File: config.mk
export PLATFORM = ihp-sg13g2
export DESIGN_NAME = hdmi_period_scheduler_flat
export DESIGN_NICKNAME = d
export VERILOG_FILES = /design/src/rtl/hdmi_pkg.sv /design/src/rtl/hdmi_period_scheduler_if.sv /design/src/rtl/video_timing_counter.sv /design/src/rtl/hdmi_period_scheduler.sv /design/src/flat_wrapper.sv
export SDC_FILE = /design/constraint.sdc
export NUM_CORES = 1
export LEC_CHECK = 0
export BUFFER_PORTS_ARGS = -buffer_cell sg13g2_buf_2
export CORE_MARGIN = 20
export CORE_UTILIZATION = 56
export CTS_CLUSTER_DIAMETER = 100
export DETAILED_ROUTE_END_ITERATION = 7
export GPL_TIMING_DRIVEN = 0
export PLACE_DENSITY = 0.81
export SYNTH_ARGS = -nofsm -noshare
export SYNTH_HDL_FRONTEND = slang
export SYNTH_HIERARCHICAL = 1
export SYNTH_SLANG_ARGS = --single-unit
File: constraint.sdc
create_clock -name clk_pixel -period 2.4 [get_ports clk_pixel]
set_clock_uncertainty 0.15 [all_clocks]
set_input_delay 0.12 -clock clk_pixel [delete_from_list [all_inputs] [get_ports clk_pixel]]
set_output_delay 0.12 -clock clk_pixel [all_outputs]
set_load 0.1 [all_outputs]
File: src/rtl/hdmi_pkg.sv
// Shared types and constants for the HDMI transmit period scheduler.
package hdmi_pkg;

  typedef enum logic [2:0] {
    CONTROL      = 3'd0,
    VIDEO        = 3'd1,
    VIDEO_GUARD  = 3'd2,
    ISLAND       = 3'd3,
    ISLAND_GUARD = 3'd4
  } period_t;

  typedef enum logic [2:0] {
    ISL_IDLE,
    ISL_PRE,
    ISL_LGUARD,
    ISL_PACKET,
    ISL_TGUARD,
    ISL_DONE
  } island_state_t;

  localparam logic [3:0] CTL_VIDEO_PRE  = 4'b0001;
  localparam logic [3:0] CTL_ISLAND_PRE = 4'b0101;

  localparam int PRE_LEN    = 8;
  localparam int GUARD_LEN  = 2;
  localparam int PACKET_LEN = 32;
  localparam int MIN_CTRL   = 12;

  localparam int CX_W = 12;
  localparam int CY_W = 11;

endpackage

File: src/rtl/hdmi_period_scheduler_if.sv
// Scheduler-to-encoder/assembler bundle: raster position, sync, period and packet handshake.
interface hdmi_period_scheduler_if
  import hdmi_pkg::*;
();
  logic                packet_valid;
  logic [CX_W-1:0]     cx;
  logic [CY_W-1:0]     cy;
  logic                hsync;
  logic                vsync;
  period_t             mode;
  logic [3:0]          ctl;
  logic [4:0]          packet_idx;
  logic                packet_pop;

  modport master (
    input  packet_valid,
    output cx, cy, hsync, vsync, mode, ctl, packet_idx, packet_pop
  );

  modport slave (
    output packet_valid,
    input  cx, cy, hsync, vsync, mode, ctl, packet_idx, packet_pop
  );
endinterface

File: src/rtl/video_timing_counter.sv
// Raster counters and sync generation; also exposes the upcoming pixel position and its next line.
module video_timing_counter
  import hdmi_pkg::*;
#(
  parameter int H_ACTIVE  = 640,
  parameter int H_FRONT   = 16,
  parameter int H_SYNC    = 96,
  parameter int H_BACK    = 48,
  parameter int V_ACTIVE  = 480,
  parameter int V_FRONT   = 10,
  parameter int V_SYNC    = 2,
  parameter int V_BACK    = 33,
  parameter bit HSYNC_POL = 1'b0,
  parameter bit VSYNC_POL = 1'b0
) (
  input  logic            clk_pixel,
  input  logic            reset,
  output logic [CX_W-1:0] cx,
  output logic [CY_W-1:0] cy,
  output logic            hsync,
  output logic            vsync,
  output logic [CX_W-1:0] nx_cx,
  output logic [CY_W-1:0] nx_cy,
  output logic [CY_W-1:0] ny
);

  localparam int H_TOTAL = H_ACTIVE + H_FRONT + H_SYNC + H_BACK;
  localparam int V_TOTAL = V_ACTIVE + V_FRONT + V_SYNC + V_BACK;

  localparam logic [CX_W-1:0] H_LAST = CX_W'(H_TOTAL - 1);
  localparam logic [CX_W-1:0] HS_BEG = CX_W'(H_ACTIVE + H_FRONT);
  localparam logic [CX_W-1:0] HS_END = CX_W'(H_ACTIVE + H_FRONT + H_SYNC);
  localparam logic [CY_W-1:0] V_LAST = CY_W'(V_TOTAL - 1);
  localparam logic [CY_W-1:0] VS_BEG = CY_W'(V_ACTIVE + V_FRONT);
  localparam logic [CY_W-1:0] VS_END = CY_W'(V_ACTIVE + V_FRONT + V_SYNC);

  // Everything registered here is derived from the upcoming position so all outputs stay aligned.
  always_comb begin
    nx_cx = (cx == H_LAST) ? '0 : cx + CX_W'(1);
    nx_cy = cy;
    if (cx == H_LAST) nx_cy = (cy == V_LAST) ? '0 : cy + CY_W'(1);
    ny = (nx_cy == V_LAST) ? '0 : nx_cy + CY_W'(1);
  end

  always_ff @(posedge clk_pixel) begin
    if (reset) begin
      cx    <= '0;
      cy    <= '0;
      hsync <= !HSYNC_POL;
      vsync <= !VSYNC_POL;
    end else begin
      cx    <= nx_cx;
      cy    <= nx_cy;
      hsync <= (nx_cx >= HS_BEG && nx_cx < HS_END) ? HSYNC_POL : !HSYNC_POL;
      vsync <= (nx_cy >= VS_BEG && nx_cy < VS_END) ? VSYNC_POL : !VSYNC_POL;
    end
  end

endmodule

File: src/rtl/hdmi_period_scheduler.sv
// Per-pixel HDMI period sequencer: video/preamble/guard timing plus one data island per line.
// Define HDMI_DATA_ISLAND_EN to build the island FSM; otherwise the block behaves as plain DVI.
module hdmi_period_scheduler
  import hdmi_pkg::*;
#(
  parameter int H_ACTIVE  = 640,
  parameter int H_FRONT   = 16,
  parameter int H_SYNC    = 96,
  parameter int H_BACK    = 48,
  parameter int V_ACTIVE  = 480,
  parameter int V_FRONT   = 10,
  parameter int V_SYNC    = 2,
  parameter int V_BACK    = 33,
  parameter bit HSYNC_POL = 1'b0,
  parameter bit VSYNC_POL = 1'b0
) (
  input  logic                     clk_pixel,
  input  logic                     reset,
  hdmi_period_scheduler_if.master  bus
);

  localparam int H_TOTAL = H_ACTIVE + H_FRONT + H_SYNC + H_BACK;

  if (H_TOTAL - H_ACTIVE < 4 + PRE_LEN + 2 * GUARD_LEN + PACKET_LEN + MIN_CTRL + 10) begin : g_bad_blanking
    $error("hdmi_period_scheduler: horizontal blanking too short for island plus video preamble");
  end

  localparam logic [CX_W-1:0] H_ACT      = CX_W'(H_ACTIVE);
  localparam logic [CX_W-1:0] VPRE_BEG   = CX_W'(H_TOTAL - 10);
  localparam logic [CX_W-1:0] VPRE_END   = CX_W'(H_TOTAL - 3);
  localparam logic [CX_W-1:0] VGRD_BEG   = CX_W'(H_TOTAL - 2);
  localparam logic [CY_W-1:0] V_ACT      = CY_W'(V_ACTIVE);

  logic [CX_W-1:0] cx, nx_cx;
  logic [CY_W-1:0] cy, nx_cy, ny;
  logic            hsync, vsync;

  video_timing_counter #(
    .H_ACTIVE (H_ACTIVE), .H_FRONT (H_FRONT), .H_SYNC (H_SYNC), .H_BACK (H_BACK),
    .V_ACTIVE (V_ACTIVE), .V_FRONT (V_FRONT), .V_SYNC (V_SYNC), .V_BACK (V_BACK),
    .HSYNC_POL(HSYNC_POL), .VSYNC_POL(VSYNC_POL)
  ) u_timing (
    .clk_pixel(clk_pixel), .reset(reset),
    .cx(cx), .cy(cy), .hsync(hsync), .vsync(vsync),
    .nx_cx(nx_cx), .nx_cy(nx_cy), .ny(ny)
  );

  logic       isl_busy;
  period_t    isl_mode;
  logic [3:0] isl_ctl;
  logic [4:0] isl_idx;
  logic       isl_pop;

`ifdef HDMI_DATA_ISLAND_EN
  localparam logic [CX_W-1:0] SAMPLE_X    = CX_W'(H_ACTIVE + 3);
  localparam logic [4:0]      PRE_LAST    = 5'(PRE_LEN - 1);
  localparam logic [4:0]      GUARD_LAST  = 5'(GUARD_LEN - 1);
  localparam logic [4:0]      PACKET_LAST = 5'(PACKET_LEN - 1);

  island_state_t state, state_nx;
  logic [4:0]    cnt, cnt_nx;

  always_ff @(posedge clk_pixel) begin
    if (reset) begin
      state <= ISL_IDLE;
      cnt   <= '0;
    end else begin
      state <= state_nx;
      cnt   <= cnt_nx;
    end
  end

  // state/cnt describe the pixel currently on cx; the _nx values describe the upcoming one.
  always_comb begin
    state_nx = state;
    cnt_nx   = cnt + 5'd1;
    isl_busy = 1'b0;
    isl_mode = CONTROL;
    isl_ctl  = 4'b0000;
    isl_idx  = '0;
    isl_pop  = 1'b0;
    case (state)
      ISL_IDLE: begin
        cnt_nx = '0;
        if (cx == SAMPLE_X && bus.packet_valid) state_nx = ISL_PRE;
      end
      ISL_PRE:    if (cnt == PRE_LAST)    begin state_nx = ISL_LGUARD; cnt_nx = '0; end
      ISL_LGUARD: if (cnt == GUARD_LAST)  begin state_nx = ISL_PACKET; cnt_nx = '0; end
      ISL_PACKET: if (cnt == PACKET_LAST) begin state_nx = ISL_TGUARD; cnt_nx = '0; end
      ISL_TGUARD: if (cnt == GUARD_LAST)  begin state_nx = ISL_DONE;   cnt_nx = '0; end
      ISL_DONE: begin
        cnt_nx = '0;
        if (cx == CX_W'(H_TOTAL - 1)) state_nx = ISL_IDLE;
      end
      default: begin
        state_nx = ISL_IDLE;
        cnt_nx   = '0;
      end
    endcase
    case (state_nx)
      ISL_PRE:    begin isl_busy = 1'b1; isl_ctl = CTL_ISLAND_PRE; end
      ISL_LGUARD: begin isl_busy = 1'b1; isl_mode = ISLAND_GUARD; end
      ISL_PACKET: begin isl_busy = 1'b1; isl_mode = ISLAND; isl_idx = cnt_nx; end
      ISL_TGUARD: begin
        isl_busy = 1'b1;
        isl_mode = ISLAND_GUARD;
        isl_pop  = (cnt_nx == GUARD_LAST);
      end
      default: ;
    endcase
  end
`else
  logic unused_packet_valid;
  assign unused_packet_valid = bus.packet_valid;
  assign isl_busy = 1'b0;
  assign isl_mode = CONTROL;
  assign isl_ctl  = 4'b0000;
  assign isl_idx  = '0;
  assign isl_pop  = 1'b0;
`endif

  period_t    mode_nx, mode_r;
  logic [3:0] ctl_nx, ctl_r;
  logic [4:0] idx_r;
  logic       pop_r;

  always_comb begin
    mode_nx = CONTROL;
    ctl_nx  = 4'b0000;
    if (isl_busy) begin
      mode_nx = isl_mode;
      ctl_nx  = isl_ctl;
    end else if (nx_cx < H_ACT && nx_cy < V_ACT) begin
      mode_nx = VIDEO;
    end else if (ny < V_ACT && nx_cx >= VPRE_BEG && nx_cx <= VPRE_END) begin
      ctl_nx = CTL_VIDEO_PRE;
    end else if (ny < V_ACT && nx_cx >= VGRD_BEG) begin
      mode_nx = VIDEO_GUARD;
    end
  end

  always_ff @(posedge clk_pixel) begin
    if (reset) begin
      mode_r <= CONTROL;
      ctl_r  <= '0;
      idx_r  <= '0;
      pop_r  <= 1'b0;
    end else begin
      mode_r <= mode_nx;
      ctl_r  <= ctl_nx;
      idx_r  <= isl_idx;
      pop_r  <= isl_pop;
    end
  end

  assign bus.cx         = cx;
  assign bus.cy         = cy;
  assign bus.hsync      = hsync;
  assign bus.vsync      = vsync;
  assign bus.mode       = mode_r;
  assign bus.ctl        = ctl_r;
  assign bus.packet_idx = idx_r;
  assign bus.packet_pop = pop_r;

endmodule

File: src/flat_wrapper.sv
// flat-port wrapper written by rule: the top's interface ports become plain ports
module hdmi_period_scheduler_flat import hdmi_pkg::*;
#(
  parameter int H_ACTIVE  = 640,
  parameter int H_FRONT   = 16,
  parameter int H_SYNC    = 96,
  parameter int H_BACK    = 48,
  parameter int V_ACTIVE  = 480,
  parameter int V_FRONT   = 10,
  parameter int V_SYNC    = 2,
  parameter int V_BACK    = 33,
  parameter bit HSYNC_POL = 1'b0,
  parameter bit VSYNC_POL = 1'b0
)
  (clk_pixel, reset, bus_packet_valid, bus_cx, bus_cy, bus_hsync, bus_vsync, bus_mode, bus_ctl, bus_packet_idx, bus_packet_pop);
  hdmi_period_scheduler_if bus_i ();
  input  logic clk_pixel;
  input  logic reset;
  input wire logic [$bits(bus_i.packet_valid)-1:0] bus_packet_valid;
  output wire logic [$bits(bus_i.cx)-1:0] bus_cx;
  output wire logic [$bits(bus_i.cy)-1:0] bus_cy;
  output wire logic [$bits(bus_i.hsync)-1:0] bus_hsync;
  output wire logic [$bits(bus_i.vsync)-1:0] bus_vsync;
  output wire logic [$bits(bus_i.mode)-1:0] bus_mode;
  output wire logic [$bits(bus_i.ctl)-1:0] bus_ctl;
  output wire logic [$bits(bus_i.packet_idx)-1:0] bus_packet_idx;
  output wire logic [$bits(bus_i.packet_pop)-1:0] bus_packet_pop;
  assign bus_i.packet_valid = bus_packet_valid;
  assign bus_cx = bus_i.cx;
  assign bus_cy = bus_i.cy;
  assign bus_hsync = bus_i.hsync;
  assign bus_vsync = bus_i.vsync;
  assign bus_mode = bus_i.mode;
  assign bus_ctl = bus_i.ctl;
  assign bus_packet_idx = bus_i.packet_idx;
  assign bus_packet_pop = bus_i.packet_pop;
  hdmi_period_scheduler #(.H_ACTIVE(H_ACTIVE), .H_FRONT(H_FRONT), .H_SYNC(H_SYNC), .H_BACK(H_BACK), .V_ACTIVE(V_ACTIVE), .V_FRONT(V_FRONT), .V_SYNC(V_SYNC), .V_BACK(V_BACK), .HSYNC_POL(HSYNC_POL), .VSYNC_POL(VSYNC_POL)) u_core (.clk_pixel(clk_pixel), .reset(reset), .bus(bus_i));
endmodule
File: ihp-sg13g2_excerpts/config.mk
# From ihp-sg13g2/config.mk (excerpt)
# The design's config.mk overrides what is set with ?=.
export DONT_USE_CELLS += \
sg13g2_lgcp_1 \
sg13g2_sighold \
sg13g2_slgcp_1 \
sg13g2_dfrbp_2
export MIN_ROUTING_LAYER    ?= Metal2
export MAX_ROUTING_LAYER    ?= Metal5
File: ihp-sg13g2_excerpts/tech.lef
# From ihp-sg13g2/lef/sg13g2_tech.lef (excerpt)
LAYER Metal2
  TYPE ROUTING ;
  DIRECTION VERTICAL ;
  PITCH 0.48 ;
  WIDTH 0.20 ;
END Metal2
LAYER Metal3
  TYPE ROUTING ;
  DIRECTION HORIZONTAL ;
  PITCH 0.42 ;
  WIDTH 0.20 ;
END Metal3
LAYER Metal4
  TYPE ROUTING ;
  DIRECTION VERTICAL ;
  PITCH 0.48 ;
  WIDTH 0.20 ;
END Metal4
LAYER Metal5
  TYPE ROUTING ;
  DIRECTION HORIZONTAL ;
  PITCH 0.42 ;
  WIDTH 0.20 ;
END Metal5
# From ihp-sg13g2/lef/sg13g2_stdcell.lef (excerpt)
SITE CoreSite
  CLASS CORE ;
  SIZE 0.48 BY 3.78 ;
END CoreSite
File: ihp-sg13g2_excerpts/setRC.tcl
# From ihp-sg13g2/setRC.tcl (excerpt)
# Resistance in kohm and capacitance in pF, per um of wire. Final timing uses extracted values instead.
set_layer_rc -layer Metal2 -resistance 2.53519E-03 -capacitance 1.69121E-04
set_layer_rc -layer Metal3 -resistance 1.54329E-03 -capacitance 1.82832E-04
set_layer_rc -layer Metal4 -resistance 6.31424E-04 -capacitance 1.66454E-04
set_layer_rc -layer Metal5 -resistance 6.84051E-04 -capacitance 8.57431E-05
set_wire_rc -signal -resistance 2.07259E-03 -capacitance 1.73072E-04
set_wire_rc -clock -resistance 2.48603E-03 -capacitance 1.44812E-04
File: ihp-sg13g2_excerpts/cells.lib
/* An excerpt, not the whole library; the values are those that the flow read. Cells: for some kinds
   of gate, the type with the most instances after synthesis of the first run. Some cells of the
   worst setup path after synthesis of the first run are included. Delay tables are given for some
   arcs of that path. Of an arc's conditions, only those that set its delay on the path are kept.
   The other tables are samples, cut to their first index points. Other cells, attributes and tables
   are omitted. */
/* ihp-sg13g2/lib/sg13g2_stdcell_typ_1p20V_25C.lib */
library (sg13g2_stdcell_typ_1p20V_25C) {
  delay_model : table_lookup;
  capacitive_load_unit (1,pf);
  leakage_power_unit : "1pW";
  time_unit : "1ns";
  voltage_unit : "1V";
  input_threshold_pct_fall : 50;
  input_threshold_pct_rise : 50;
  nom_temperature : 25;
  nom_voltage : 1.2;
  output_threshold_pct_fall : 50;
  output_threshold_pct_rise : 50;
  slew_lower_threshold_pct_fall : 20;
  slew_lower_threshold_pct_rise : 20;
  slew_upper_threshold_pct_fall : 80;
  slew_upper_threshold_pct_rise : 80;
  operating_conditions (sg13g2_stdcell_typ_1p20V_25C) {
    process : 1;
    temperature : 25;
    voltage : 1.2;
  }
  lu_table_template (TIMING_DELAY_7x7ds1) {
    variable_1 : input_net_transition;
    variable_2 : total_output_net_capacitance;
  }
  power_lut_template (passive_POWER_7x1ds1) {
    variable_1 : input_transition_time;
  }
  cell (sg13g2_and4_2) {
    area : 16.3296;
    pin (X) {
      direction : "output";
      function : "(A*B*C*D)";
      timing () {
        related_pin : "A";
        timing_sense : positive_unate;
        timing_type : combinational;
        cell_rise (TIMING_DELAY_7x7ds1) {
          index_1 ("0.0186, 0.0966, 0.174, 0.3294, 0.6408, 1.263, 2.5074");
          index_2 ("0.001, 0.0468, 0.078, 0.1296, 0.216, 0.36, 0.6");
          values ( \
            "0.14227, 0.241777, 0.28901, 0.363027, 0.483532, 0.683175, 1.01573", \
            "0.174226, 0.273951, 0.321487, 0.395438, 0.516409, 0.717071, 1.04849", \
            "0.202519, 0.303009, 0.350588, 0.424863, 0.54581, 0.745874, 1.07851", \
            "0.246947, 0.350296, 0.398105, 0.472495, 0.593498, 0.793834, 1.12605", \
            "0.312647, 0.424253, 0.472528, 0.545647, 0.667243, 0.867597, 1.19993", \
            "0.405162, 0.530017, 0.580158, 0.654325, 0.773821, 0.972674, 1.30435", \
            "0.534839, 0.684228, 0.736955, 0.815581, 0.936277, 1.13238, 1.46315" \
          );
        }
      }
    }
    pin (A) {
      direction : "input";
      capacitance : 0.00237367;
      rise_capacitance : 0.00236495;
      fall_capacitance : 0.0023824;
    }
    pin (B) {
      direction : "input";
      capacitance : 0.00249258;
      rise_capacitance : 0.00253172;
      fall_capacitance : 0.00245345;
    }
    pin (C) {
      direction : "input";
      capacitance : 0.00249039;
      rise_capacitance : 0.00253879;
      fall_capacitance : 0.00244199;
    }
    pin (D) {
      direction : "input";
      capacitance : 0.0024971;
      rise_capacitance : 0.00255491;
      fall_capacitance : 0.00243929;
    }
  }
  cell (sg13g2_buf_2) {
    area : 9.072;
    pin (X) {
      direction : "output";
      function : "A";
      timing () {
        related_pin : "A";
        timing_sense : positive_unate;
        timing_type : combinational;
        cell_rise (TIMING_DELAY_7x7ds1) {
          index_1 ("0.0186, 0.0966, 0.174, 0.3294, 0.6408, 1.263, 2.5074");
          index_2 ("0.001, 0.0468, 0.078, 0.1296, 0.216, 0.36, 0.6");
          values ( \
            "0.0560683, 0.126202, 0.169967, 0.241918, 0.362315, 0.562233, 0.895548", \
            "0.0935084, 0.164723, 0.20844, 0.280341, 0.400506, 0.601202, 0.934418", \
            "0.117733, 0.190429, 0.234213, 0.306203, 0.42641, 0.626761, 0.960431", \
            "0.152792, 0.229717, 0.272788, 0.344359, 0.46425, 0.664215, 0.997503", \
            "0.200937, 0.287749, 0.330368, 0.401223, 0.520785, 0.719891, 1.05289", \
            "0.26609, 0.368462, 0.411913, 0.48229, 0.601108, 0.800279, 1.13212", \
            "0.354724, 0.48041, 0.528316, 0.600564, 0.719995, 0.917843, 1.24889" \
          );
        }
      }
    }
    pin (A) {
      direction : "input";
      capacitance : 0.00261926;
      rise_capacitance : 0.002663;
      fall_capacitance : 0.00257552;
    }
  }
  cell (sg13g2_dfrbpq_1) {
    area : 48.9888;
    cell_leakage_power : 510.516;
    pin (Q) {
      direction : "output";
      function : "IQ";
    }
    pin (CLK) {
      direction : "input";
      capacitance : 0.00276968;
      rise_capacitance : 0.00296935;
      fall_capacitance : 0.00253673;
      internal_power () {
        rise_power (passive_POWER_7x1ds1) {
          index_1 ("0.0186, 0.0966, 0.174");
          values ( \
            "0.0110468, 0.0106605, 0.0106869" \
          );
        }
      }
    }
    pin (D) {
      direction : "input";
      capacitance : 0.00141962;
      rise_capacitance : 0.00140953;
      fall_capacitance : 0.00142972;
    }
    pin (RESET_B) {
      direction : "input";
      capacitance : 0.00508666;
      rise_capacitance : 0.00509659;
      fall_capacitance : 0.00507838;
    }
    ff (IQ,IQN) {
      clear : "RESET_B'";
      clocked_on : "CLK";
      next_state : "D";
    }
  }
  cell (sg13g2_nand2_1) {
    area : 7.2576;
    cell_leakage_power : 81.2456;
    pin (Y) {
      direction : "output";
      function : "!(A*B)";
    }
    pin (A) {
      direction : "input";
      capacitance : 0.00288593;
      rise_capacitance : 0.00292764;
      fall_capacitance : 0.00284422;
    }
    pin (B) {
      direction : "input";
      capacitance : 0.00297812;
      rise_capacitance : 0.00309603;
      fall_capacitance : 0.0028602;
    }
  }
  cell (sg13g2_nor2_1) {
    area : 7.2576;
    cell_leakage_power : 82.9235;
    pin (Y) {
      direction : "output";
      function : "!(A+B)";
    }
    pin (A) {
      direction : "input";
      capacitance : 0.00304068;
      rise_capacitance : 0.00301218;
      fall_capacitance : 0.00306918;
    }
    pin (B) {
      direction : "input";
      capacitance : 0.00291906;
      rise_capacitance : 0.00299277;
      fall_capacitance : 0.00284534;
    }
  }
  cell (sg13g2_xnor2_1) {
    area : 14.5152;
    cell_leakage_power : 194.767;
    pin (Y) {
      direction : "output";
      function : "!(A^B)";
      timing () {
        related_pin : "B";
        timing_sense : positive_unate;
        timing_type : combinational;
        when : "A";
        cell_fall (TIMING_DELAY_7x7ds1) {
          index_1 ("0.0186, 0.0966, 0.174, 0.3294, 0.6408, 1.263, 2.5074");
          index_2 ("0.001, 0.0234, 0.039, 0.0648, 0.108, 0.18, 0.3");
          values ( \
            "0.0719399, 0.16319, 0.226812, 0.332832, 0.510714, 0.807499, 1.30246", \
            "0.103958, 0.197621, 0.261463, 0.36738, 0.544958, 0.841922, 1.3369", \
            "0.124748, 0.219568, 0.283388, 0.389361, 0.566959, 0.863857, 1.35867", \
            "0.154555, 0.252014, 0.315671, 0.421833, 0.598694, 0.895938, 1.39053", \
            "0.19492, 0.296388, 0.360298, 0.466335, 0.643191, 0.939194, 1.43381", \
            "0.244924, 0.354675, 0.419307, 0.524735, 0.701758, 0.997893, 1.49123", \
            "0.304219, 0.432399, 0.497355, 0.60497, 0.782212, 1.07803, 1.5721" \
          );
        }
      }
    }
    pin (A) {
      direction : "input";
      capacitance : 0.00562179;
      rise_capacitance : 0.00565498;
      fall_capacitance : 0.0055886;
    }
    pin (B) {
      direction : "input";
      capacitance : 0.00508831;
      rise_capacitance : 0.00510961;
      fall_capacitance : 0.00506701;
    }
  }
}
; ---- Word-level counts from Yosys, hierarchy flattened
; Index checks and enable logic that the tools add are counted.
[totals]
in_bits = 3
ff_bits = 31
out_inout_bits = 38
[classes]
n_mux = 10
reduce_logical = 8
eq_ne = 3
n_addsub = 3
order_cmp = 10
[ops]
columns = cell, count
row1 = $ge 12x10->1 const B, 3
row2 = $lt 11x9->1 const B, 3
row3 = $mux 11, 3
row4 = $lt 12x10->1 const B, 2
row5 = $add 11x1->11 const B, 2
row6 = $eq 11x10->1 const B, 2
row7 = $add 12x1->12 const B, 1
row8 = $eq 12x10->1 const B, 1
row9 = $le 12x10->1 const B, 1
row10 = $mux 12, 1
row11 = $ge 11x9->1 const B, 1
row12 = $logic_and 1x1->1, 6
row13 = $mux 1, 5
row14 = $reduce_or 3->1, 1
row15 = $mux 2, 1
row16 = $reduce_or 2->1, 1

; ---- Longest topological paths before layout
; Gate-level depths: netlist of the first run.
[depth]
word_depth = 10
depth_mapped = 12
ltp_nobuf = 12

; ---- By module
; Netlist of the first run, hierarchy kept.
[by_module_without_submodules]
columns = mod, cells_each, instances, area_each_um2, seq_area_each_um2
row1 = video_timing_counter, 202, 1, 2993.6, 1224.7
row2 = hdmi_period_scheduler, 35, 1, 451.8, 147.0

; ---- Least setup slack after synthesis of the first run
; No wires, ideal clock.
[synth_timing]
path_kind = reg2reg
start = reg u_core.u_timing.cx[0]
end = reg u_core.mode_r[1] (netlist: u_core/bus.mode[1])
path_stages_with_launch = 12
t_required_ns = 2.129
setup_ns = 0.121
setup_slack_ns = 0.090
path_buffers = 1
period_less_slack_ns = 2.310
t_arrival_ns = 2.039
cell_sequence = dfrbpq_1 and4_2 and2_1 buf_2 nand4_1 nor3_1 nand2_1 xnor2_1 or2_1 nor4_2 mux2_1 nor2_1
[synth_between]
word_cells_on_any_way = 19
cone_classes = add/sub: 2 / order compare: 6 / eq/ne: 2 / mux: 4 / reduce/logical: 5
[synth_lines]
columns = element, line
row1 = from (decl), video_timing_counter.sv:18  ; output logic [CX_W-1:0] cx,
row2 = from (signal assigned), video_timing_counter.sv:52  ; cx <= nx_cx;
row3 = $add 12x1->12 or $eq 12x10->1 (tied branches), video_timing_counter.sv:39  ; nx_cx = (cx == H_LAST) ? '0 : cx + CX_W'(1);
row4 = $mux 12 *, video_timing_counter.sv:39
row5 = via u_core.nx_cx[11], hdmi_period_scheduler.sv:34  ; logic [CX_W-1:0] cx, nx_cx;
row6 = $ge 12x10->1, hdmi_period_scheduler.sv:135  ; end else if (ny < V_ACT && nx_cx >= VPRE_BEG && nx_cx <= VPRE_END) begin
row7 = $logic_and 1x1->1 (2 in a row), hdmi_period_scheduler.sv:135
row8 = $reduce_or 3->1 (no line), n/a
row9 = to (signal assigned), hdmi_period_scheduler.sv:149  ; mode_r <= mode_nx;
row10 = to (decl), hdmi_period_scheduler.sv:122  ; period_t mode_nx, mode_r;
; Mark *: on every way through the listed nets, which the timed path passes. The rest lies on a longest branch.
; A chain may end at the register's enable or synchronous reset.

; ---- Worst setup path in the final report of the first run
[layout_timing]
start = reg u_core.u_timing.cx[2]
end = reg u_core.mode_r[1] (netlist: u_core/bus.mode[1])
; The elaborated chain is that of the path after synthesis.

; ---- Cells and area after synthesis of the first run, for the excerpt's cell types
[synth_cell_usage]
columns = cell, count, total_area_um2
row1 = dfrbpq_1, 28, 1371.7
row2 = nand2_1, 22, 159.7
row3 = xnor2_1, 21, 304.8
row4 = nor2_1, 20, 145.2
row5 = buf_2, 3, 27.2
row6 = and4_2, 1, 16.3
row7 = types not in the excerpt (28), 142, 1420.6
row8 = total, 237, 3445.4

; ---- Slew, load and delay along the worst setup path after synthesis of the first run
; No wires, ideal clock.
[synth_path_start]
path_kind = reg2reg
launch_clock_arrival_ns = 0.0000
[synth_path_arcs]
columns = cell, arc, edges, input_slew_ns, fanout, output_load_pF, cell_delay_ns, out_arrival_ns
row1 = dfrbpq_1, CLK->Q, rise->rise, 0.0000, 7, 0.1200, 0.4803, 0.4803
row2 = and4_2, A->X, rise->rise, 0.4904, 4, 0.0168, 0.3179, 0.7982
row3 = and2_1, B->X, rise->rise, 0.0821, 1, 0.0027, 0.1012, 0.8994
row4 = buf_2, A->X, rise->rise, 0.0412, 8, 0.0265, 0.1061, 1.0055
row5 = nand4_1, D->Y, rise->fall, 0.0651, 2, 0.0079, 0.1537, 1.1592
row6 = nor3_1, C->Y, fall->rise, 0.1912, 2, 0.0083, 0.1718, 1.3310
row7 = nand2_1, B->Y, rise->fall, 0.1636, 1, 0.0051, 0.0938, 1.4248
row8 = xnor2_1, B->Y, fall->fall, 0.1079, 2, 0.0045, 0.1216, 1.5464
row9 = or2_1, B->X, fall->fall, 0.0957, 3, 0.0107, 0.1461, 1.6925
row10 = nor4_2, D->Y, fall->rise, 0.0513, 2, 0.0080, 0.1150, 1.8076
row11 = mux2_1, S->X, rise->fall, 0.1366, 1, 0.0028, 0.1884, 1.9960
row12 = nor2_1, B->Y, fall->rise, 0.0364, 1, 0.0014, 0.0432, 2.0391
[synth_capture]
t_arrival_ns = 2.0391
t_required_ns = 2.1292
setup_slack_ns = 0.0901

==> summary.md, run 1 <==
| Metric | Value |
|---|---|
| Result of the run | completed |
| Clock-pin slew on the worst setup and hold paths | around 0.050 ns |
| Slew margin rel. | 0.8734 |
| Largest fanout on the critical path | 8 |
| Portion of total power attributed to the clock network | 0.195 |
| Detailed-placement wirelength estimate | ~4900 µm |
| Ports placed on the boundary | 41 |
| Worst-skew pair later-pin latency | about 0.19 ns |
| Number of DRC markers in iteration 0 | just over 80 |
| Setup crit start kind | register |
| Total GRT Usage | 0.06643 |
| Mapped Cells | roughly 220 |
| Max-fanout violation count | 0 |
| Largest net degree at the start of global routing | 9 |
| Post-CTS setup buffer count | 0 |
| Start point of the worst min-delay path | u_core/u_timing/cx[0] |
| Inserted tap cell count | 0 |
| Worst hold path class | reg2reg |
| H-tree levels | 2 |
| Net switching power figure | ~0.16 mW |
| Leading cell type in the layout, fill and taps excluded | sg13g2_buf_2 |
| Clock buffer count from CTS | 5 |
| Internal Pwr Total | about 0.72 mW |
| Upper clock frequency limit | ~470 MHz |
| Endpoint required time on the critical path | between 2 and 2.5 ns |
| Unrepaired setup endpoints after global routing | no |
| Commonest non-fill, non-tap cells in the layout | sg13g2_buf_2, sg13g2_dfrbpq_1, sg13g2_tiehi |
| Total setup violations reported at the end of the flow | 0 |
| Critical Setup Path Class | reg2reg |
| Detailed Route WL | 6156 µm |
| Time the worst path needs with I/O delays and setup | 2.122 ns |
| Antenna violations before repair | 0 |
| Metal2 wire length | around 3300 µm |
| Post-layout power | approximately 0.88 mW |
| Synthesized area per cell | approximately 15 µm² |
| VDD IR-drop max | between 2 and 2.5 mV |
| Metal4 wire length | between 150 and 200 µm |
| Resized Gates After CTS | 0 |
| Total congestion overflow | 0 |
| Post-Synthesis Cell Area | approximately 0.0033 mm² |
| Layout Area Growth over Synthesis | 19.60% |
| Number of clock sinks | 28 |
| Slew @ Worst Pin | between 0.3 and 0.4 ns |
| ANT cells | 0 |
| Total number of yosys warnings | 5 |
| Routed wire length on Metal3 | about 2700 µm |
| Fill cell instance count of the final layout | roughly 290 |
| Total core area | ~0.0055 mm² |
| Count of final hold-check violations | 0 |
| Seq pwr share | 0.720 |
| Area of combinational cells with multiple inputs | between 0.0015 and 0.002 mm² |
| Buffers from clock root to sink, at most | 2 |
| Number of buffers inserted by port buffering | 29 |
| Minimum hold slack | ~0.18 ns |
| Length of the first detailed-routing pass in iterations | 4 |
| Floorplan die area | around 0.014 mm² |
| Sequential cell area | ~0.0014 mm² |
| NumNets Final | about 300 |
| Ratio of cells with drive above 1 in the final layout | 0.1667 |
| Initial Utilization | 0.5978 |
| Post-detailed-route DRC marker count | 0 |
| Worst r2r src | u_core/u_timing/cx[2] |
| Via count of the first global-routing pass | 1638 |
| Setup TNS | 0 ns |
| Final worst-path cycle share | 0.8842 |
| PD cells | 224.0 mW/mm² |
| Die width | 116.5 µm |
| Sw Share | 0.1823 |
| Buffer type at the clock tree root | sg13g2_buf_4 |
| Cell leakage power | approximately 110 nW |
| Final non-filler cell total | 294 |
| Floorplan die height | approximately 120 µm |
| Launch point of the critical path | u_core/u_timing/cx[2] |
| Number of slew-limit violations in the final report | 0 |
| CTS Hold Buffers Added | 1 |
| Vias per inst | around 5.5 |
| Crit path arrival time | around 2.0 ns |
| CTS tree | done |
| Post-placement cell count | between 200 and 300 |
| Post-DR wirelength/cell | around 21 µm |
| CP endpoint kind | register |
| Row Count | 19 |
| Total number of vias | roughly 1600 |
| Global-route wire length before repair | approximately 10000 µm |
| Routability congestion estimate | between 0.4 and 0.5 |
| Final core area utilization | 0.7150 |
| Max-cap violations | 0 |
| Antenna Nets Post-Route | 0 |
| Relative contribution of combinational cells to total power | 0.085 |
registers in the layout (all words and copies together) (netlist names):
| signal | cells |
|---|---|
| u_core/u_timing/hsync | 1 |
| u_core/u_timing/cy | 11 |
| u_core/u_timing/cx | 12 |
| u_core/u_timing/vsync | 1 |
| u_core/bus.ctl | 1 |
| u_core/bus.mode | 2 |
power by group through the flow:
| stage | Clock (mW) | Combinational [mW] | Sequential [mW] |
|---|---|---|---|
| 6_report | 0.171 | 0.0747 | 0.632 |
| 5_1_grt | 0.191 | 0.0797 | 0.631 |
| 4_1_cts | 0.176 | 0.0735 | 0.632 |
| 3_5_place_dp | 0 | 0.0726 | 0.641 |
| 3_3_place_gp | 0 | 0.0713 | 0.641 |
| 2_1_floorplan | 0 | 0.0468 | 0.657 |
per-layer routing:
| metal | GRT usage | up-vias | part of all wire |
|---|---|---|---|
| Metal5 | 0 | - | 0 |
| Metal4 | 0 | 0 | 0.030 |
| Metal3 | 0.1017 | 39 | 0.43 |
| Metal2 | 0.1734 | 708 | 0.54 |
| Metal1 | - | 861 | - |
per-stage QoR:
stage	setup slack [ns]	cell area, µm²
global route	0.05462	3919
CTS	0.2747	3919
detailed placement	0.2927	3830
global placement	0.3319	3794
floorplan	0.1009	3531
finish	0.2780	3919
critical path, cell delays in order, from the launching register on:
cell and delay, ns:
sg13g2_dfrbpq_1 0.23, sg13g2_and4_2 0.24, sg13g2_and2_1 0.10, sg13g2_buf_2 0.12, sg13g2_nand4_1 0.18, sg13g2_nor3_1 0.19
sg13g2_nand2_1 0.10, sg13g2_xnor2_1 0.11, sg13g2_or2_1 0.16, sg13g2_nor4_2 0.16, sg13g2_mux2_1 0.20, sg13g2_nor2_1 0.06
worst paths after layout:
| path | end | slack [ns] | cells past startpoint |
|---|---|---|---|
| min | u_core/u_timing/cx[0] | 0.18 | 1 |
| max | u_core/bus.mode[1] | 0.28 | 11 |
| min reg2reg | u_core/u_timing/cx[0] | 0.18 | 1 |
| max reg2reg | u_core/bus.mode[1] | 0.28 | 11 |
final cells by class:
class | instances | area share
plain buffers | 18 | 0.03843
multi-input cells | 159 | 0.4269
inverters | 11 | 0.01528
clock buffers | 5 | 0.01852
tie cells | 38 | 0.07037
flip-flops and latches | 28 | 0.3500
repair buffers | 35 | 0.08056
No activity file was read; power rests on OpenSTA's default activity.
==> inputs of run 2 (changes only) <==
--- a/config.mk
+++ b/config.mk
@@ -6,6 +6,7 @@
 export NUM_CORES = 1
 export LEC_CHECK = 0
 export BUFFER_PORTS_ARGS = -buffer_cell sg13g2_buf_2
+export CORE_ASPECT_RATIO = 0.8
 export CORE_MARGIN = 20
 export CORE_UTILIZATION = 56
 export CTS_CLUSTER_DIAMETER = 100
==> summary.md, run 2 (same netlist as run 1, synthesis figures left out) <==
| Metric | Value |
|---|---|
| Number of clock sinks | 28 |
| Number of slew-limit violations in the final report | 0 |
| Metal2 wire length | approximately 3300 µm |
| Unrepaired setup endpoints after global routing | no |
| Buffers from clock root to sink, at most | 2 |
| Commonest non-fill, non-tap cells in the layout | sg13g2_buf_2, sg13g2_dfrbpq_1, sg13g2_tiehi |
| Layout Area Growth over Synthesis | 19.60% |
| Clock-pin slew on the worst setup and hold paths | 0.05 ns |
| Hold endpoint | u_core/u_timing/cx[0] |
| Ratio of cells with drive above 1 in the final layout | 0.1667 |
| Inserted tap cell count | 0 |
| Setup slack after layout | 0.2452 ns |
| H-tree levels | 2 |
| Length of the first detailed-routing pass in iterations | 4 |
| Routed wire length on Metal3 | between 2000 and 3000 µm |
| Metal4 wire length | 99 µm |
| Leading cell type in the layout, fill and taps excluded | sg13g2_buf_2 |
| VDD IR-drop max | 2.989 mV |
| Largest fanout on the critical path | 8 |
| Pre-CTS setup slack | 0.2531 ns |
| Max-fanout violation count | 0 |
| Ports placed on the boundary | 41 |
| Detailed-placement wirelength estimate | between 5000 and 6000 µm |
| Via count of the first global-routing pass | 1598 |
| Setup slack on the worst flop-to-flop path | between 0.2 and 0.25 ns |
| Total number of cells along the worst setup path | 11 |
| Count of final hold-check violations | 0 |
| Cells traversed along the worst timing path | and4_2 > and2_1 > buf_2 > nand4_1 > nor3_1 > nand2_1 > xnor2_1 > or2_1 > nor4_2 > mux2_1 > nor2_1 |
| Upper clock frequency limit | roughly 460 MHz |
| Post-route design area | just under 0.004 mm² |
| Floorplan die area | between 0.01 and 0.015 mm² |
| Floorplan die height | around 110 µm |
| Total setup violations reported at the end of the flow | 0 |
| Highest metal layer with signal wires | Metal4 |
| Final worst-path cycle share | 0.8978 |
| Slew margin rel. | 0.8894 |
| Cell family with most CP delay | simple AND/OR/NAND/NOR gates |
| ANT cells | 0 |
| Post-DR wirelength/cell | 21.41 µm |
| Result of the run | completed |
| Endpoint required time on the critical path | ~2.3 ns |
| CP endpoint kind | register |
| Largest net degree at the start of global routing | 9 |
| CP max stage delay | 0.24 ns |
| Total core area | approximately 0.0055 mm² |
| Endpoint of the most critical register-to-register path | u_core/bus.mode[1] |
| Area after detailed placement | between 0.003 and 0.004 mm² |
| Max-cap violations | 0 |
| Post-CTS setup buffer count | 0 |
| Global-route wire length before repair | 9921 µm |
| Worst hold path class | reg2reg |
| Slew @ Worst Pin | about 0.28 ns |
| Vias per inst | roughly 5.3 |
| Cell leakage power | roughly 110 nW |
| Clock buffer count from CTS | 5 |
| Number of flip-flops under the largest register name | 12 |
| Antenna violations before repair | 0 |
| Post-detailed-route DRC marker count | 0 |
| Number of DRC markers in iteration 0 | a little under 100 |
| Worst r2r src | u_core/u_timing/cx[0] |
| Critical Setup Path Class | reg2reg |
| Cell depth of the worst hold path | 1 |
| Row Count | 17 |
| Logic depth of the worst register-to-register path | 11 |
| Register with the highest flop count | u_core/u_timing/cx |
| Worst-skew pair later-pin latency | 0.20 ns |
| Master of the slowest instance on the critical path | sg13g2_dfrbpq_1 |
| Total number of vias | 1546 |
| Setup TNS | 0 ns |
| Initial Utilization | 0.6002 |
| Die width | 125.5 µm |
| Setup crit start kind | register |
| NumNets Final | about 300 |
| Number of buffers and inverters on the critical path | 1 |
| Time the worst path needs with I/O delays and setup | 2.155 ns |
| Routability congestion estimate | just under 0.5 |
| Start point of the worst min-delay path | u_core/u_timing/cx[0] |
| Detailed Route WL | 6295 µm |
| Total GRT Usage | 0.06445 |
| Fill cell instance count of the final layout | 286 |
| Crit path arrival time | between 2 and 2.5 ns |
| PD cells | 223.4 mW/mm² |
| CTS tree | done |
| Number of buffers inserted by port buffering | 29 |
| Post-layout power | 0.8756 mW |
| Antenna Nets Post-Route | 0 |
| Buffer type at the clock tree root | sg13g2_buf_4 |
| Total congestion overflow | 0 |
==> run 2: cell counts in the layout (fill, tap and decap cells not counted) <==
No cell type changed its count.
==> run 2: area by class of cell <==
| cell class | instances | area (µm²) | share of cell area |
|---|---|---|---|
| Multi-Input combinational cell | 159 | 1673 | 0.4269 |
| Sequential cell | 28 | 1372 | 0.3500 |
| Timing Repair Buffer | 35 | 315.7 | 0.08056 |
| Tie cell | 38 | 275.8 | 0.07037 |
| Buffer | 18 | 150.6 | 0.03843 |
| Clock buffer | 5 | 72.58 | 0.01852 |
| Inverter | 11 | 59.88 | 0.01528 |
==> run 2: worst max path at each step <==
stage               slack (ns)            endpoint             startpoint
floorplan                 0.10  u_core/bus.mode[1]  u_core/u_timing/cx[0]
global placement          0.27  u_core/bus.mode[1]  u_core/u_timing/cx[0]
global route              0.05  u_core/bus.mode[1]  u_core/u_timing/cx[0]
detailed placement        0.25  u_core/bus.mode[1]  u_core/u_timing/cx[0]
finish                    0.25  u_core/bus.mode[1]  u_core/u_timing/cx[0]
CTS                       0.23  u_core/bus.mode[1]  u_core/u_timing/cx[0]
==> run 2: per-layer routing <==
metal | GRT usage | vias up
Metal1 | - | 863
Metal2 | 0.1574 | 659
Metal3 | 0.1061 | 24
Metal4 | 0 | 0
Metal5 | 0 | -
==> run 2: timing repair <==
item | CTS | global route
resized for setup | 0 | 0
hold buffers | 1 | 0
endpoints found under the hold margin | 4 | 0
setup endpoints to repair | 0 | 0
==> run 2: power by group <==
group | internal [mW] | switching (mW)
registers | 0.629 | 0.00324
logic | 0.0119 | 0.0633
clock network | 0.0770 | 0.0912
==> run 2: metrics by stage <==
step | instances | hold slack [ns] | utilization
after floorplan | 254 | 0.02872 | -
after global placement | 283 | 0.1626 | 0.6949
after detailed placement | 288 | 0.1572 | 0.7016
after CTS | 294 | 0.1819 | 0.7178
after global routing | 294 | 0.2037 | 0.7178
final | 294 | 0.1802 | 0.7178
==> inputs of run 3 (changes only) <==
--- a/config.mk
+++ b/config.mk
@@ -8,12 +8,11 @@
 export BUFFER_PORTS_ARGS = -buffer_cell sg13g2_buf_2
 export CORE_ASPECT_RATIO = 0.8
 export CORE_MARGIN = 20
-export CORE_UTILIZATION = 56
+export CORE_UTILIZATION = 55
 export CTS_CLUSTER_DIAMETER = 100
 export DETAILED_ROUTE_END_ITERATION = 7
 export GPL_TIMING_DRIVEN = 0
-export PLACE_DENSITY = 0.81
+export PLACE_DENSITY = 0.82
 export SYNTH_ARGS = -nofsm -noshare
 export SYNTH_HDL_FRONTEND = slang
-export SYNTH_HIERARCHICAL = 1
 export SYNTH_SLANG_ARGS = --single-unit
==> summary.md, run 3 <==
| Metric | Value |
|---|---|
| Commonest non-fill, non-tap cells in the layout | sg13g2_buf_2, sg13g2_dfrbpq_1, sg13g2_tiehi |
| Mapped Cells | between 200 and 250 |
| Most instantiated flip-flop cell in the synthesis netlist | sg13g2_dfrbpq_1 |
| Max-fanout violation count | 0 |
| Leading cell type in the layout, fill and taps excluded | sg13g2_buf_2 |
| Post-layout power | 0.8794 mW |
| Cell leakage power | 93.92 nW |
| Post-placement cell count | between 200 and 300 |
| Post-CTS setup buffer count | 0 |
| Count of final hold-check violations | 0 |
| Row Count | 16 |
| Main area contributors after synthesis | sg13g2_dfrbpq_1, sg13g2_nor2_1, sg13g2_xnor2_1, sg13g2_nand3_1, sg13g2_nand2_1 |
| Total GRT Usage | 0.06325 |
| Unrepaired setup endpoints after global routing | no |
| Result of the run | completed |
| Number of flip-flops under the largest register name | 12 |
| VDD IR-drop max | ~2.1 mV |
| Clock-pin slew on the worst setup and hold paths | 0.05 ns |
| Routability congestion estimate | slightly above 0.5 |
| Number of buffers inserted by port buffering | 29 |
| CP endpoint kind | register |
| PD cells | roughly 240 mW/mm² |
| Largest net degree at the start of global routing | 9 |
| Number of clock sinks | 28 |
| Endpoint required time on the critical path | 2.33 ns |
| Number of different library cells in the post-synthesis netlist | 29 |
| Biggest area consumer among synthesized cells | sg13g2_dfrbpq_1 |
| Detailed Route WL | 5678 µm |
| Upper clock frequency limit | ~500 MHz |
| ANT cells | 0 |
| Detailed-placement wirelength estimate | around 4600 µm |
| Final worst-path cycle share | 0.8257 |
| Clock buffer count from CTS | 5 |
| Slew @ Worst Pin | 0.4004 ns |
| Setup slack after layout | 0.4182 ns |
| Pre-CTS setup slack | approximately 0.47 ns |
| Floorplan die area | between 0.01 and 0.015 mm² |
| Crit path arrival time | between 1.5 and 2 ns |
| Post-DR wirelength/cell | ~20 µm |
| Critical Setup Path Class | reg2reg |
| Vias per inst | 5.348 |
| Ratio of cells with drive above 1 in the final layout | 0.1398 |
| Final non-filler cell total | approximately 280 |
| CP max stage delay | around 0.30 ns |
| Number of slew-limit violations in the final report | 0 |
| Slew margin rel. | 0.8403 |
| Fill cell instance count of the final layout | around 250 |
| H-tree levels | 2 |
| Total number of yosys warnings | 1 |
| Layout Area Growth over Synthesis | 21.41% |
| CTS tree | done |
| Die width | ~120 µm |
| Via count of the first global-routing pass | approximately 1500 |
| Metal4 layer usage reported by global route | 0 |
| Ranking of synthesized cells by instance count | sg13g2_dfrbpq_1, sg13g2_nor2_1, sg13g2_nand2_1, sg13g2_nand3_1 |
| Global route hottest layer | Metal2 |
| Post-detailed-route DRC marker count | 0 |
| Max-cap violations | 0 |
| Metal3 usage | 0.1113 |
| Inserted tap cell count | 0 |
| Most numerous cell in the Yosys netlist | sg13g2_dfrbpq_1 |
| Share of the synthesized area in the top cell type | 0.4522 |
| Number of DRC markers in iteration 0 | 73 |
| Synthesized area per cell | between 10 and 15 µm² |
| Buffers from clock root to sink, at most | 2 |
| Setup TNS | 0 ns |
| Resized Gates After CTS | 0 |
| Antenna Nets Post-Route | 0 |
| Length of the first detailed-routing pass in iterations | 4 |
| Metal2 GRT Util | 0.1467 |
| Register with the highest flop count | u_core.u_timing.cx |
| Time the worst path needs with I/O delays and setup | 1.982 ns |
| Sequential cell area fraction in the yosys report | 0.4522 |
| Worst-skew pair later-pin latency | about 0.20 ns |
| Ports placed on the boundary | 41 |
| Cell family with most CP delay | simple AND/OR/NAND/NOR gates |
| Sequential cell area | approximately 0.0014 mm² |
| Worst hold path class | reg2reg |
| Total number of vias | 1492 |
| Total congestion overflow | 0 |
| Largest fanout on the critical path | 8 |
| Initial Utilization | 0.6076 |
| Final core area utilization | 0.7376 |
| Cells traversed along the worst timing path | and4_1 > buf_2 > buf_1 > nand4_1 > or2_1 > nor2_1 > a22oi_1 > nor2_1 > and4_1 |
| Total core area | approximately 0.0050 mm² |
| Buffer type at the clock tree root | sg13g2_buf_4 |
| Antenna violations before repair | 0 |
| Area of combinational cells with multiple inputs | 0.001482 mm² |
| Number of buffers and inverters on the critical path | 2 |
| Master of the slowest instance on the critical path | sg13g2_nand4_1 |
| Total setup violations reported at the end of the flow | 0 |
| Post-Synthesis Cell Area | 0.003034 mm² |
| NumNets Final | around 280 |
| Setup crit start kind | register |
| Global-route wire length before repair | between 9000 and 10000 µm |
| Total of flip-flops plus latches after synthesis | 28 |
| Floorplan die height | between 100 and 150 µm |
[run 3: cell families (layout without fill, tap and decap cells)]
logic type | count (synthesis) | count (layout) | synth area share
and+or+nand+nor | 102 | 102 | 0.3110
DFF | 28 | 28 | 0.4522
AOI/OAI and AO/OA | 27 | 27 | 0.08669
buffers and inverters | 25 | 65 | 0.05443
xor gates and xnor gates | 19 | 19 | 0.09091
other | 2 | 38 | 0.004785
[run 3: path summary, 6_finish.rpt]
kind,start,slack [ns],end,depth (start not counted)
hold reg to reg,u_core.u_timing.cx[0],0.20,u_core.u_timing.cx[0],1
setup reg to reg,u_core.u_timing.cx[0],0.42,u_core.bus.mode[0],9
setup / recovery,u_core.u_timing.cx[0],0.42,u_core.bus.mode[0],9
hold / removal,u_core.u_timing.cx[0],0.20,u_core.u_timing.cx[0],1
[run 3: where the power goes]
group / switching (mW) / internal [mW]
combinational: 0.0631 / 0.0111
clock: 0.0954 / 0.0771
sequential: 0.00386 / 0.629
[run 3: repair_timing]
action / in CTS / in global routing
endpoints found under the hold margin: 2 / 0
endpoints found under the setup margin: 0 / 0
hold buffers: 1 / 0
[run 3: final cells by class]
| class | count | share of cell area |
|---|---|---|
| flip-flops and latches | 28 | 0.3724 |
| tie cells | 38 | 0.07488 |
| plain buffers | 14 | 0.02857 |
| clock buffers | 5 | 0.01970 |
| multi-input cells | 148 | 0.4025 |
| inverters | 11 | 0.01626 |
| repair buffers | 35 | 0.08571 |
[run 3: routing by layer]
metal | routed length [µm] | up-vias
Metal5 | 21 | -
Metal4 | 91 | 2
Metal3 | 2899 | 29
Metal2 | 2666 | 642
Metal1 | - | 819
[run 3: metrics by stage]
step | hold WS [ns] | area [µm²]
2_1_floorplan | 0.03462 | 3295
3_3_place_gp | 0.1699 | 3558
3_5_place_dp | 0.1560 | 3594
4_1_cts | 0.2053 | 3683
5_1_grt | 0.2338 | 3683
6_report | 0.2015 | 3683
